### config.mk
export PLATFORM = ihp-sg13g2
export DESIGN_NAME = slave_internal_response_wr_arbiter_flat
export DESIGN_NICKNAME = d
export VERILOG_FILES = /design/src/rtl/slave_internal_response_wr_arbiter_if.sv /design/src/rtl/slave_internal_response_wr_arbiter.sv /design/src/flat_wrapper.sv
export SDC_FILE = /design/constraint.sdc
export NUM_CORES = 1
export LEC_CHECK = 0
export BUFFER_PORTS_ARGS = -buffer_cell sg13g2_buf_2
export CAP_MARGIN = 15
export CELL_PAD_IN_SITES_DETAIL_PLACEMENT = 2
export CELL_PAD_IN_SITES_GLOBAL_PLACEMENT = 2
export CORE_MARGIN = 20
export CORE_UTILIZATION = 40
export DETAILED_ROUTE_END_ITERATION = 12
export PLACE_DENSITY_LB_ADDON = 0.1
export SLEW_MARGIN = 0
export SYNTH_ARGS = -nofsm -noshare
export SYNTH_HDL_FRONTEND = slang
export SYNTH_SLANG_ARGS = --single-unit
export TNS_END_PERCENT = 10
### constraint.sdc
create_clock -name clk -period 2.4 [get_ports clk]
set_input_delay 0.12 -clock clk [delete_from_list [all_inputs] [get_ports clk]]
set_output_delay 0.12 -clock clk [all_outputs]
set_load 0.01 [all_outputs]
### src/rtl/slave_internal_response_wr_arbiter_if.sv
// Bus bundle for the slave B-channel response arbiter.
// It carries the two internal response sources (error and posted) and the
// AXI B channel. The arbiter connects through the 'slave' modport. The
// surrounding logic (sources plus the AXI master side) uses 'master'.
interface slave_internal_response_wr_arbiter_if #(
    parameter int ID_WIDTH   = 4,
    parameter int RESP_WIDTH = 2
);
    logic                  err_valid;
    logic                  err_ready;
    logic [ID_WIDTH-1:0]   err_bid;
    logic [RESP_WIDTH-1:0] err_bresp;

    logic                  pst_valid;
    logic                  pst_ready;
    logic [ID_WIDTH-1:0]   pst_bid;
    logic [RESP_WIDTH-1:0] pst_bresp;

    logic                  BVALID;
    logic                  BREADY;
    logic [ID_WIDTH-1:0]   BID;
    logic [RESP_WIDTH-1:0] BRESP;

    logic                  last_grant;

    modport slave (
        input  err_valid, err_bid, err_bresp,
        output err_ready,
        input  pst_valid, pst_bid, pst_bresp,
        output pst_ready,
        output BVALID, BID, BRESP,
        input  BREADY,
        output last_grant
    );

    modport master (
        output err_valid, err_bid, err_bresp,
        input  err_ready,
        output pst_valid, pst_bid, pst_bresp,
        input  pst_ready,
        input  BVALID, BID, BRESP,
        output BREADY,
        input  last_grant
    );
endinterface

### src/rtl/slave_internal_response_wr_arbiter.sv
// slave_internal_response_wr_arbiter
// This block buffers write responses from the error responder (source 0)
// and from the posted-write completion path (source 1). Each source has its
// own small FIFO. The block drives the AXI B channel from one registered
// output stage.
//
// Arbitration is round-robin by default. When SLAVE_B_ERR_PRIORITY_EN is
// defined, the error FIFO has strict priority whenever it is non-empty.
//
// The ID_WIDTH and RESP_WIDTH parameters must match the ones used for the
// connected interface instance.
module slave_internal_response_wr_arbiter #(
    parameter int ID_WIDTH   = 4,
    parameter int RESP_WIDTH = 2,
    parameter int FIFO_DEPTH = 2
) (
    input  logic clk,
    input  logic arst,
    slave_internal_response_wr_arbiter_if.slave bus
);
    localparam int DW = ID_WIDTH + RESP_WIDTH;
    localparam int PW = (FIFO_DEPTH > 1) ? $clog2(FIFO_DEPTH) : 1;
    localparam int CW = PW + 1;

    // Index 0 is the error source. Index 1 is the posted source.
    logic [1:0]    push_valid;
    logic [DW-1:0] push_data [2];
    logic [1:0]    pop;
    logic [1:0]    fifo_full;
    logic [1:0]    fifo_empty;
    logic [DW-1:0] head_data [2];

    assign push_valid   = {bus.pst_valid, bus.err_valid};
    assign push_data[0] = {bus.err_bid, bus.err_bresp};
    assign push_data[1] = {bus.pst_bid, bus.pst_bresp};

    // Ready is taken only from the registered count. A full FIFO refuses a
    // push even in a cycle where it pops.
    assign bus.err_ready = !fifo_full[0];
    assign bus.pst_ready = !fifo_full[1];

    genvar gi;
    generate
        for (gi = 0; gi < 2; gi++) begin : g_fifo
            logic [DW-1:0] mem [FIFO_DEPTH];
            logic [PW-1:0] wr_ptr_reg;
            logic [PW-1:0] rd_ptr_reg;
            logic [CW-1:0] count_reg;
            logic          push;

            assign push           = push_valid[gi] && !fifo_full[gi];
            assign fifo_full[gi]  = (count_reg == CW'(FIFO_DEPTH));
            assign fifo_empty[gi] = (count_reg == '0);
            assign head_data[gi]  = mem[rd_ptr_reg];

            // Storage write. There is no reset because contents are only
            // read when the count says an entry is valid.
            always_ff @(posedge clk) begin
                if (push) begin
                    mem[wr_ptr_reg] <= push_data[gi];
                end
            end

            // Pointers and occupancy. Push and pop in the same cycle leave
            // the count unchanged.
            always_ff @(posedge clk or posedge arst) begin
                if (arst) begin
                    wr_ptr_reg <= '0;
                    rd_ptr_reg <= '0;
                    count_reg  <= '0;
                end else begin
                    if (push) begin
                        wr_ptr_reg <= wr_ptr_reg + 1'b1;
                    end
                    if (pop[gi]) begin
                        rd_ptr_reg <= rd_ptr_reg + 1'b1;
                    end
                    case ({push, pop[gi]})
                        2'b10:   count_reg <= count_reg + 1'b1;
                        2'b01:   count_reg <= count_reg - 1'b1;
                        default: count_reg <= count_reg;
                    endcase
                end
            end
        end
    endgenerate

    logic                  bvalid_reg;
    logic [ID_WIDTH-1:0]   bid_reg;
    logic [RESP_WIDTH-1:0] bresp_reg;
    logic                  last_grant_reg;

    logic                  grant_pst_next;
    logic                  load_next;
    logic [DW-1:0]         selected_data;

    // Choose which source the next load takes from.
    always_comb begin
        grant_pst_next = 1'b0;
`ifdef SLAVE_B_ERR_PRIORITY_EN
        grant_pst_next = fifo_empty[0];
`else
        if (fifo_empty[0]) begin
            grant_pst_next = 1'b1;
        end else if (fifo_empty[1]) begin
            grant_pst_next = 1'b0;
        end else begin
            grant_pst_next = !last_grant_reg;
        end
`endif
    end

    // The output stage loads when it is free or being consumed, and only if
    // some FIFO holds an entry.
    assign load_next     = (!bvalid_reg || bus.BREADY) && !(fifo_empty[0] && fifo_empty[1]);
    assign pop           = {load_next && grant_pst_next, load_next && !grant_pst_next};
    assign selected_data = grant_pst_next ? head_data[1] : head_data[0];

    // Registered B channel. BID and BRESP hold while BVALID waits for BREADY.
    always_ff @(posedge clk or posedge arst) begin
        if (arst) begin
            bvalid_reg     <= 1'b0;
            bid_reg        <= '0;
            bresp_reg      <= '0;
            last_grant_reg <= 1'b1;
        end else if (load_next) begin
            bvalid_reg     <= 1'b1;
            bid_reg        <= selected_data[DW-1:RESP_WIDTH];
            bresp_reg      <= selected_data[RESP_WIDTH-1:0];
            last_grant_reg <= grant_pst_next;
        end else if (bus.BREADY) begin
            bvalid_reg     <= 1'b0;
        end
    end

    assign bus.BVALID     = bvalid_reg;
    assign bus.BID        = bid_reg;
    assign bus.BRESP      = bresp_reg;
    assign bus.last_grant = last_grant_reg;
endmodule

### src/flat_wrapper.sv
// flat-port wrapper written by rule: the top's interface ports become plain ports
module slave_internal_response_wr_arbiter_flat 
#(
    parameter int ID_WIDTH   = 4,
    parameter int RESP_WIDTH = 2,
    parameter int FIFO_DEPTH = 2
)
  (clk, arst, bus_err_valid, bus_err_bid, bus_err_bresp, bus_err_ready, bus_pst_valid, bus_pst_bid, bus_pst_bresp, bus_pst_ready, bus_BVALID, bus_BID, bus_BRESP, bus_BREADY, bus_last_grant);
  slave_internal_response_wr_arbiter_if #(.ID_WIDTH(ID_WIDTH), .RESP_WIDTH(RESP_WIDTH)) bus_i ();
  input  logic clk;
  input  logic arst;
  input wire logic [$bits(bus_i.err_valid)-1:0] bus_err_valid;
  input wire logic [$bits(bus_i.err_bid)-1:0] bus_err_bid;
  input wire logic [$bits(bus_i.err_bresp)-1:0] bus_err_bresp;
  output wire logic [$bits(bus_i.err_ready)-1:0] bus_err_ready;
  input wire logic [$bits(bus_i.pst_valid)-1:0] bus_pst_valid;
  input wire logic [$bits(bus_i.pst_bid)-1:0] bus_pst_bid;
  input wire logic [$bits(bus_i.pst_bresp)-1:0] bus_pst_bresp;
  output wire logic [$bits(bus_i.pst_ready)-1:0] bus_pst_ready;
  output wire logic [$bits(bus_i.BVALID)-1:0] bus_BVALID;
  output wire logic [$bits(bus_i.BID)-1:0] bus_BID;
  output wire logic [$bits(bus_i.BRESP)-1:0] bus_BRESP;
  input wire logic [$bits(bus_i.BREADY)-1:0] bus_BREADY;
  output wire logic [$bits(bus_i.last_grant)-1:0] bus_last_grant;
  assign bus_i.err_valid = bus_err_valid;
  assign bus_i.err_bid = bus_err_bid;
  assign bus_i.err_bresp = bus_err_bresp;
  assign bus_err_ready = bus_i.err_ready;
  assign bus_i.pst_valid = bus_pst_valid;
  assign bus_i.pst_bid = bus_pst_bid;
  assign bus_i.pst_bresp = bus_pst_bresp;
  assign bus_pst_ready = bus_i.pst_ready;
  assign bus_BVALID = bus_i.BVALID;
  assign bus_BID = bus_i.BID;
  assign bus_BRESP = bus_i.BRESP;
  assign bus_i.BREADY = bus_BREADY;
  assign bus_last_grant = bus_i.last_grant;
  slave_internal_response_wr_arbiter #(.ID_WIDTH(ID_WIDTH), .RESP_WIDTH(RESP_WIDTH), .FIFO_DEPTH(FIFO_DEPTH)) u_core (.clk(clk), .arst(arst), .bus(bus_i));
endmodule
==> results of run 1 <==
==> cell families (layout without fill, tap and decap cells) <==
| family | count (synthesis) | count (layout) | synth area share (%) |
|---|---|---|---|
| and+or+nand+nor | 38 | 38 | 9.760 |
| DFF | 40 | 40 | 59.22 |
| muxes | 36 | 36 | 19.74 |
| other | 1 | 24 | 0.2193 |
| buffers and inverters | 12 | 43 | 2.522 |
| xor gates and xnor gates | 4 | 4 | 1.755 |
| AOI/OAI and AO/OA | 22 | 22 | 6.791 |
==> metrics by stage <==
step / hold WS, ps / setup slack, ps / util [%]
after detailed placement: 294.4 / 1226 / 46.61
after floorplan: 249.2 / 1492 / -
after global routing: 66.64 / 1077 / 48.26
after CTS: 84.25 / 1206 / 48.26
after global placement: 281.7 / 1316 / 46.61
final: 91.16 / 1218 / 48.26
==> cell type report <==
class                   instances  area (sq um)
tie cells                      24         174.2
flip-flops and latches         40          1960
repair buffers                 28         250.4
fillers                       495          4081
clock buffers                   9         130.6
inverters                       6         32.66
multi-input cells             100          1259
==> synth_stat cells, drive strengths merged <==
cell type and count:
xor2 2, or2 3, nor2b 3, dfrbpq 40
nor2 4, nand2 17, nand3 3, a221oi 1
mux2 36, o21ai 6, a21o 2, a22oi 7
nand2b 3, buf 6, xnor2 2, and2 2
nand4 1, a21oi 6, tiehi 1, and3 1
inv 6, nand3b 1
==> per-layer routing <==
layer	vias up	GRT usage, %	wire length, um
Metal1	647	-	-
Metal2	566	15.91	3894
Metal3	9	6.478	2288
Metal4	0	0	31
Metal5	-	0	0
==> power breakdown <==
group / internal [uW] / total [uW] / switching, uW
Combinational: 385 / 684 / 299
Sequential: 1360 / 1520 / 163
Clock: 137 / 283 / 145
==> worst min path at each step <==
| stage | start | end | slack, ps |
|---|---|---|---|
| after global routing | bus_err_bid[3] | u_core.g_fifo[0].mem[1][5]$_DFFE_PP_ | 70 |
| final | bus_err_bid[3] | u_core.g_fifo[0].mem[1][5]$_DFFE_PP_ | 90 |
| after global placement | u_core.bus.BID[1]$_DFFE_PP0P_ | u_core.bus.BID[1]$_DFFE_PP0P_ | 280 |
| after floorplan | bus_err_bresp[0] | u_core.g_fifo[0].mem[0][0]$_DFFE_PP_ | 250 |
| after CTS | bus_err_bid[3] | u_core.g_fifo[0].mem[1][5]$_DFFE_PP_ | 80 |
| after detailed placement | u_core.bus.BID[3]$_DFFE_PP0P_ | u_core.bus.BID[3]$_DFFE_PP0P_ | 290 |
==> placed cells by master (no fill, tap or decap), drive strengths merged <==
| master | count |
|---|---|
| inv | 6 |
| xor2 | 2 |
| mux2 | 36 |
| nor2b | 3 |
| nand2b | 3 |
| buf | 37 |
| nand2 | 17 |
| nand3 | 3 |
| tiehi | 24 |
| or2 | 3 |
| a21oi | 6 |
| and2 | 2 |
| dfrbpq | 40 |
| nand3b | 1 |
| a22oi | 7 |
| nor2 | 4 |
| and3 | 1 |
| o21ai | 6 |
| a221oi | 1 |
| nand4 | 1 |
| a21o | 2 |
| xnor2 | 2 |
==> worst max-delay path, cell delays in order (launching register included) <==
cell and delay (ps):
dfrbpq_1 230, or2_1 170, a221oi_1 420, a22oi_1 170
nand2_1 70
==> flow_summary.toml, run 1 <==
[setup_path]
cp.required_ps = 2510
worstPathMaxFanout = 7
arrival_ps = 1290
endpoint = "u_core.bus.BID[3]$_DFFE_PP0P_"
end_kind = "flop"
crit_path_start = "u_core.g_fifo[0].count_reg[0]$_DFFE_PP0P_"
r2r_setup_slack_ps = 1220
critPathKind = "reg -> reg"
r2r_end = "u_core.bus.BID[3]$_DFFE_PP0P_"
reg2reg_depth = 4
timing.rr.start = "u_core.g_fifo[0].count_reg[0]$_DFFE_PP0P_"
cp-start-kind = "flop"

[grt]
grt_max_degree = 9
grt_pass1_wl_um = 9676
grt_overflow = 0
grt_usage_pct = 5.280
antenna_found_initial = 0
grt_pass1_vias = 1340

[floorplan]
n_tap_cell = 0
die-area_sq_mm = 0.01715
rows = 23
design.core.area_sq_mm = 0.007887
start_util_pct = 41.96
die_h_um = 131.0
ioPinCount = 27
die_w_um = 131.0

[placed_design]
gp_congestion = 0.4924
io_buffers = 26
dp.final_hpwl_um = 4871
placed_cell_area_sq_mm = 0.003676
dpl.cell_count = 198

[clock_tree]
cts_tree = "done"
cts_sinks = 40
htree_levels = 3
cts_setup_buffers = 0
clockRootBuffer = "buf_4"
cts_buffers = 9
clock_latency_ps = 230
clock_path_buffers = 2
cts_hold_buf = 0
post_cts_resized = 0
path_clk_slew_ps = 40

[timing]
worst-slew-pin-transition_ps = 495.2
fin_crit_sh_pct = 49.23
fin_setup_tns_ps = 0
hold_viol_final = 0
drv_fanout = 0
period_minus_slack_ps = 1182
finalSetupViolations = 0
slew_viol_final = 0
max_freq_mhz = 846.3
final.setup_skew_ps = 2.943
max_slew_margin_pct = 80.25
rsz0062_at_grt = "no"

[layout]
antenna_cells = 0
area_delta_synth_final_pct = 15.02
drive_gt1_share_pct = 17.87
fin_cells = 207
largest_reg_flops = 24
fin_nets = 226
fin_area_sq_mm = 0.003807

[logic_synthesis]
yosys.area.top_type = "dfrbpq_1"
yosysUniqueCellTypes = 24
synth_area_sq_mm = 0.003309
avgSynthCellArea_sq_um = 21.63
synth-seq-cells = 40
synth_top_area_share_pct = 59.22
ys_seq_area_share_pct = 59.22
yosysWarnings = 1
synth.area.top_cells = "dfrbpq_1 59%, mux2_1 20%, nand2_1 3.7%"
postSynthCellCount = 153

[detailed_routing]
drc_errors = 0
vias = 1222
drt-total-wl_um = 6214
postRouteAntennaNets = 0
drt_iter0_drc = 41
firstDrtPassIters = 4
wl_per_cell_um = 30.02
drt-vias-per-instance = 5.903

[hold_path]
hold_class = "in -> reg"
holdPathStages = 2

[run_status]
status = "complete, no violations"

[pwr]
leakage_uw = 0.2691
powerDensity_mw_per_mm2 = 653.6
vdd_ir_drop_max_v = 0.005350
p_total_uw = 2488

[flow_run]
cap_violations = 0
Note: power is estimated with default switching activity, not from simulation.
==> run 2: changes to the inputs <==
--- a/config.mk
+++ b/config.mk
@@ -5,12 +5,13 @@
 export SDC_FILE = /design/constraint.sdc
 export NUM_CORES = 1
 export LEC_CHECK = 0
+export ABC_AREA = 1
 export BUFFER_PORTS_ARGS = -buffer_cell sg13g2_buf_2
 export CAP_MARGIN = 15
 export CELL_PAD_IN_SITES_DETAIL_PLACEMENT = 2
 export CELL_PAD_IN_SITES_GLOBAL_PLACEMENT = 2
 export CORE_MARGIN = 20
-export CORE_UTILIZATION = 40
+export CORE_UTILIZATION = 34
 export DETAILED_ROUTE_END_ITERATION = 12
 export PLACE_DENSITY_LB_ADDON = 0.1
 export SLEW_MARGIN = 0
==> constraint.sdc (replaced) <==
create_clock -name clk -period 0.95 [get_ports clk]
set_input_delay 0.0475 -clock clk [delete_from_list [all_inputs] [get_ports clk]]
set_output_delay 0.0475 -clock clk [all_outputs]
set_load 0.01 [all_outputs]
==> flow_summary.toml, run 2 <==
[run_status]
status = "finished with violations"
violations = "negative setup slack"

[floorplan]
die_h_um = 139.9
rows = 25
die-area_sq_mm = 0.01957
design.core.area_sq_mm = 0.009390
ioPinCount = 27
n_tap_cell = 0
die_w_um = 139.9
start_util_pct = 36.14

[grt]
grt_pass1_vias = 1602
grt_pass1_wl_um = 9597
antenna_found_initial = 0
grt_usage_pct = 4.398
grt_overflow = 0
grt_max_degree = 9

[timing]
final.setup_skew_ps = 2.818
max_slew_margin_pct = 90.24
worst-slew-pin-transition_ps = 244.8
max_freq_mhz = 1028
fin_crit_sh_pct = 102.4
slew_viol_final = 0
finalSetupViolations = 2
period_minus_slack_ps = 972.8
rsz0062_at_grt = "yes"
hold_viol_final = 0
drv_fanout = 0
setup_slack_ps = -22.81
fin_setup_tns_ps = -24.58

[flow_run]
cap_violations = 0

[detailed_routing]
postRouteAntennaNets = 0
wl_per_cell_um = 21.62
drt-vias-per-instance = 5.046
drc_errors = 0
drt_iter0_drc = 45
vias = 1428
firstDrtPassIters = 4
drt-total-wl_um = 6119

[setup_path]
cp.required_ps = 1060
worstPathMaxFanout = 3
crit_path_start = "u_core.g_fifo[1].count_reg[1]$_DFFE_PP0P_"
r2r_end = "u_core.g_fifo[1].rd_ptr_reg$_DFFE_PP0P_"
timing.rr.start = "u_core.g_fifo[1].count_reg[1]$_DFFE_PP0P_"
critPathKind = "reg -> reg"
reg2reg_depth = 6
arrival_ps = 1080
end_kind = "flop"
r2r_setup_slack_ps = -20
endpoint = "u_core.g_fifo[1].rd_ptr_reg$_DFFE_PP0P_"
cp-start-kind = "flop"

[logic_synthesis]
synth.area.top_cells = "dfrbpq_1 58%, nand2_1 10%, o21ai_1 7.0%"
ys_seq_area_share_pct = 57.76
synthTopCellsByCount = "47 x nand2_1, 40 x dfrbpq_1, 26 x o21ai_1"
synth_top_area_share_pct = 57.76
ys.flop_type = "dfrbpq_1"
yosys.area.top_type = "dfrbpq_1"
postSynthCellCount = 205
synth-seq-cells = 40
synth_area_sq_mm = 0.003393
yosysUniqueCellTypes = 22
yosysMostFrequentCell = "nand2_1"
yosysWarnings = 1
avgSynthCellArea_sq_um = 16.55

[clock_tree]
cts_sinks = 40
cts_buffers = 9
clockRootBuffer = "buf_4"
cts_tree = "done"
clock_path_buffers = 2
clock_latency_ps = 220
htree_levels = 3
path_clk_slew_ps = 40
cts_hold_buf = 0

[layout]
layout_commonest_cell = "nand2_1"
largest_reg_flops = 24
drive_gt1_share_pct = 24.38
fill_cells = 636
layout_common_cells = "41 x nand2_1, 36 x dfrbpq_1, 28 x buf_2, 26 x o21ai_1, 24 x tiehi"
antenna_cells = 0
area_delta_synth_final_pct = 23.48
fin_nets = 302

[pwr]
leakage_uw = 0.3385
p_total_uw = 6640
powerDensity_mw_per_mm2 = 1585
vdd_ir_drop_max_v = 0.01034

[placed_design]
gp_congestion = 0.4822
pre_cts_slack_ps = 8.035
io_buffers = 26
dp.final_hpwl_um = 4718

[hold_path]
hold_start = "bus_pst_bid[3]"
hold_class = "in -> reg"
==> run 2: metrics by stage <==
stage          util (%)  area [sq um]  std cells  hold WS (ps)
3_5_place_dp      41.47          3894        264         244.3
3_3_place_gp      41.47          3894        264         241.7
5_1_grt           44.62          4189        283         7.189
4_1_cts           42.90          4028        273         4.619
2_1_floorplan         -          3560        228         171.7
6_report          44.62          4189        283         10.79
==> run 2: where the power goes <==
| group | internal, uW | total, uW | switching, uW |
|---|---|---|---|
| clock | 347 | 711 | 363 |
| sequential | 3410 | 3700 | 293 |
| combinational | 1100 | 2230 | 1120 |
| total | 4860 | 6640 | 1780 |
==> run 2: critical path, stage by stage, from the launching register on <==
cell and delay (ps):
dfrbpq_2 200, nor2_2 50, o21ai_1 220, nand2_2 130, buf_8 110, buf_1 70, xnor2_1 80
==> run 2: repair_timing <==
action                     in CTS  in global routing
pin swaps                       0                  7
setup buffers                   0                 10
setup endpoints to repair       9                 30
resized for setup               1                 18
==> run 2: routing by layer <==
metal / wire length (um) / GRT usage [%] / vias up
Metal3: 2628 / 6.844 / 2
Metal2: 3485 / 11.29 / 610
Metal5: 0 / 0 / -
Metal4: 5 / 0 / 0
Metal1: - / - / 816
==> run 2: logic make-up (layout without fill, tap and decap cells) <==
family,count (synthesis),in the layout,synth area share [%]
AO/OA/AOI/OAI,41,41,11.33
AND/OR/NAND/NOR,82,82,19.89
buffers and inverters,31,86,6.097
XOR/XNOR,6,6,2.567
other,1,24,0.2139
flip-flops,40,40,57.76
multiplexers,4,4,2.139
==> run 2: worst min-delay path by stage <==
stage	endpoint	slack, ps	cells past startpoint
2_1_floorplan	u_core.g_fifo[0].mem[0][1]$_DFFE_PP_	170	2
3_3_place_gp	u_core.g_fifo[1].mem[0][0]$_DFFE_PP_	240	3
3_5_place_dp	u_core.g_fifo[1].mem[0][5]$_DFFE_PP_	240	3
4_1_cts	u_core.g_fifo[1].mem[0][5]$_DFFE_PP_	5	3
5_1_grt	u_core.g_fifo[1].mem[0][5]$_DFFE_PP_	7	3
6_report	u_core.g_fifo[1].mem[0][5]$_DFFE_PP_	10	3
==> run 2: cell type report <==
class / instances / area (sq um) / share of cell area, %
multi-input cells: 133 / 1248 / 29.80
clock buffers: 9 / 130.6 / 3.118
repair buffers: 52 / 515.3 / 12.30
inverters: 25 / 154.2 / 3.681
tie cells: 24 / 174.2 / 4.158
flip-flops and latches: 40 / 1967 / 46.95
==> run 3: changes to the inputs <==
--- a/config.mk
+++ b/config.mk
@@ -5,15 +5,15 @@
 export SDC_FILE = /design/constraint.sdc
 export NUM_CORES = 1
 export LEC_CHECK = 0
-export ABC_AREA = 1
 export BUFFER_PORTS_ARGS = -buffer_cell sg13g2_buf_2
 export CAP_MARGIN = 15
 export CELL_PAD_IN_SITES_DETAIL_PLACEMENT = 2
 export CELL_PAD_IN_SITES_GLOBAL_PLACEMENT = 2
 export CORE_MARGIN = 20
-export CORE_UTILIZATION = 34
+export CORE_UTILIZATION = 36
 export DETAILED_ROUTE_END_ITERATION = 12
 export PLACE_DENSITY_LB_ADDON = 0.1
+export SKIP_LAST_GASP = 1
 export SLEW_MARGIN = 0
 export SYNTH_ARGS = -nofsm -noshare
 export SYNTH_HDL_FRONTEND = slang
==> flow_summary.toml, run 3 (synthesis results as in run 1) <==
[layout]
largest_reg_flops = 24
area_delta_synth_final_pct = 18.91
drive_gt1_share_pct = 18.72
fin_area_sq_mm = 0.003935
multiInputGateArea_sq_mm = 0.001259
fill_cells = 548
fin_nets = 238
seq_area_sq_mm = 0.001960
antenna_cells = 0
layout_commonest_cell = "dfrbpq_1"
layout_common_cells = "40 x dfrbpq_1, 36 x mux2_1, 27 x buf_2, 24 x tiehi, 17 x nand2_1"

[timing]
final.setup_skew_ps = 3.765
max_freq_mhz = 1036
period_minus_slack_ps = 965.6
max_slew_margin_pct = 91.22
slew_viol_final = 0
rsz0062_at_grt = "yes"
fin_setup_tns_ps = -70.16
drv_fanout = 0
fin_crit_sh_pct = 101.6
finalSetupViolations = 6
whs_ps = 23.89
hold_viol_final = 0
worst-slew-pin-transition_ps = 220.2
setup_slack_ps = -15.62

[clock_tree]
path_clk_slew_ps = 40
clock_path_buffers = 2
cts_tree = "done"
cts_sinks = 40
cts_buffers = 9
clock_latency_ps = 220
post_cts_resized = 0
htree_levels = 3
clockRootBuffer = "buf_4"

[detailed_routing]
wl_metal2_um = 3539
vias = 1256
postRouteAntennaNets = 0
firstDrtPassIters = 4
drt-vias-per-instance = 5.735
drt-total-wl_um = 6094
wl_metal4_um = 129
drc_errors = 0
drt_iter0_drc = 58
wl_per_cell_um = 27.83
wl_metal3_um = 2425

[floorplan]
n_tap_cell = 0
design.core.area_sq_mm = 0.008666
die-area_sq_mm = 0.01846
start_util_pct = 38.19
ioPinCount = 27
die_w_um = 135.9
die_h_um = 135.9
rows = 24

[setup_path]
cp-start-kind = "flop"
worstPathMaxFanout = 6
cpMaxStageDelayCell = "mux2_1"
arrival_ps = 1070
cp.required_ps = 1060
path_buf_inv = 1
end_kind = "flop"
path_cells = "nor2b_1, inv_1, nand2_1, nor2_2, mux2_1"
crit_family = "simple AND/OR/NAND/NOR gates"
crit_path_max_incr_delay_ps = 210
critPathKind = "reg -> reg"

[placed_design]
dp.final_hpwl_um = 4762
placed_cell_area_sq_mm = 0.003743
gp_congestion = 0.4730
io_buffers = 26

[pwr]
power_frac_clock_pct = 11.2
power_frac_seq_pct = 60.1
p_int_uw = 4823
power_frac_comb_pct = 28.7
p_switching_uw = 1529
leakage_uw = 0.3112
powerDensity_mw_per_mm2 = 1614
vdd_ir_drop_max_v = 0.008722
sw_frac_of_total_pct = 24.07

[grt]
grt_usage_pct = 4.946
grt_pass1_vias = 1450
grt_overflow = 0
grt_max_degree = 9
grt_pass1_wl_um = 9561
antenna_found_initial = 0

[flow_run]
cap_violations = 0

[hold_path]
hold_class = "in -> reg"

[run_status]
status = "finished with violations"
violations = "negative setup slack"
## run 3: power by group through the flow
stage | Sequential, uW | Clock (uW) | Combinational [uW]
4_1_cts | 3830 | 742 | 1840
3_3_place_gp | 3830 | 0 | 1720
2_1_floorplan | 3710 | 0 | 1350
6_report | 3820 | 710 | 1830
3_5_place_dp | 3860 | 0 | 1810
5_1_grt | 3890 | 805 | 2030
## run 3: worst register-to-register path: stages (launching register included)
cell      delay (ps)
dfrbpq_1         190
nor2b_1           90
inv_1             60
nand2_1          100
nor2_2           200
mux2_1           210
## run 3: worst paths after layout
kind	from	to	slack [ps]	cells past startpoint
setup / recovery	u_core.g_fifo[0].count_reg[1]$_DFFE_PP0P_	u_core.g_fifo[0].mem[0][3]$_DFFE_PP_	-20	5
hold / removal	bus_err_bid[2]	u_core.g_fifo[0].mem[1][4]$_DFFE_PP_	20	2
setup reg to reg	u_core.g_fifo[0].count_reg[1]$_DFFE_PP0P_	u_core.g_fifo[0].mem[0][3]$_DFFE_PP_	-20	5
hold reg to reg	u_core.bus.BID[2]$_DFFE_PP0P_	u_core.bus.BID[2]$_DFFE_PP0P_	290	2
max in group asynchronous	arst	u_core.bus.BVALID$_DFFE_PP0P_	570	3
min in group asynchronous	arst	u_core.g_fifo[1].count_reg[1]$_DFFE_PP0P_	200	2
## run 3: timing repair
action | in CTS | in global routing
endpoints found under the setup margin | 24 | 29
hold endpoints to repair | 0 | 3
setup buffers | 1 | 1
hold buffers | 0 | 2
pin swaps | 1 | 1
## run 3: final cells by class
class	count	area share (%)
Inverter	6	0.8299
Clock buffer	9	3.320
Multi-Input combinational cell	100	32.00
Tie cell	24	4.426
Sequential cell	40	49.79
Timing Repair Buffer	40	9.636
## run 3: through the flow
step | std cells | total power, uW | utilization [%] | worst slack, ps
2_1_floorplan | 176 | 5061 | - | 42.07
3_3_place_gp | 206 | 5547 | 43.20 | -21.65
3_5_place_dp | 206 | 5668 | 43.20 | -86.30
4_1_cts | 216 | 6412 | 44.87 | -55.79
5_1_grt | 219 | 6720 | 45.41 | -118.8
6_report | 219 | 6352 | 45.41 | -15.62
## run 3: per-layer routing
metal,global-route usage (%),part of all wire [%]
Metal4,0,2.1
Metal3,7.247,40
Metal2,13.29,58
Metal5,0,0
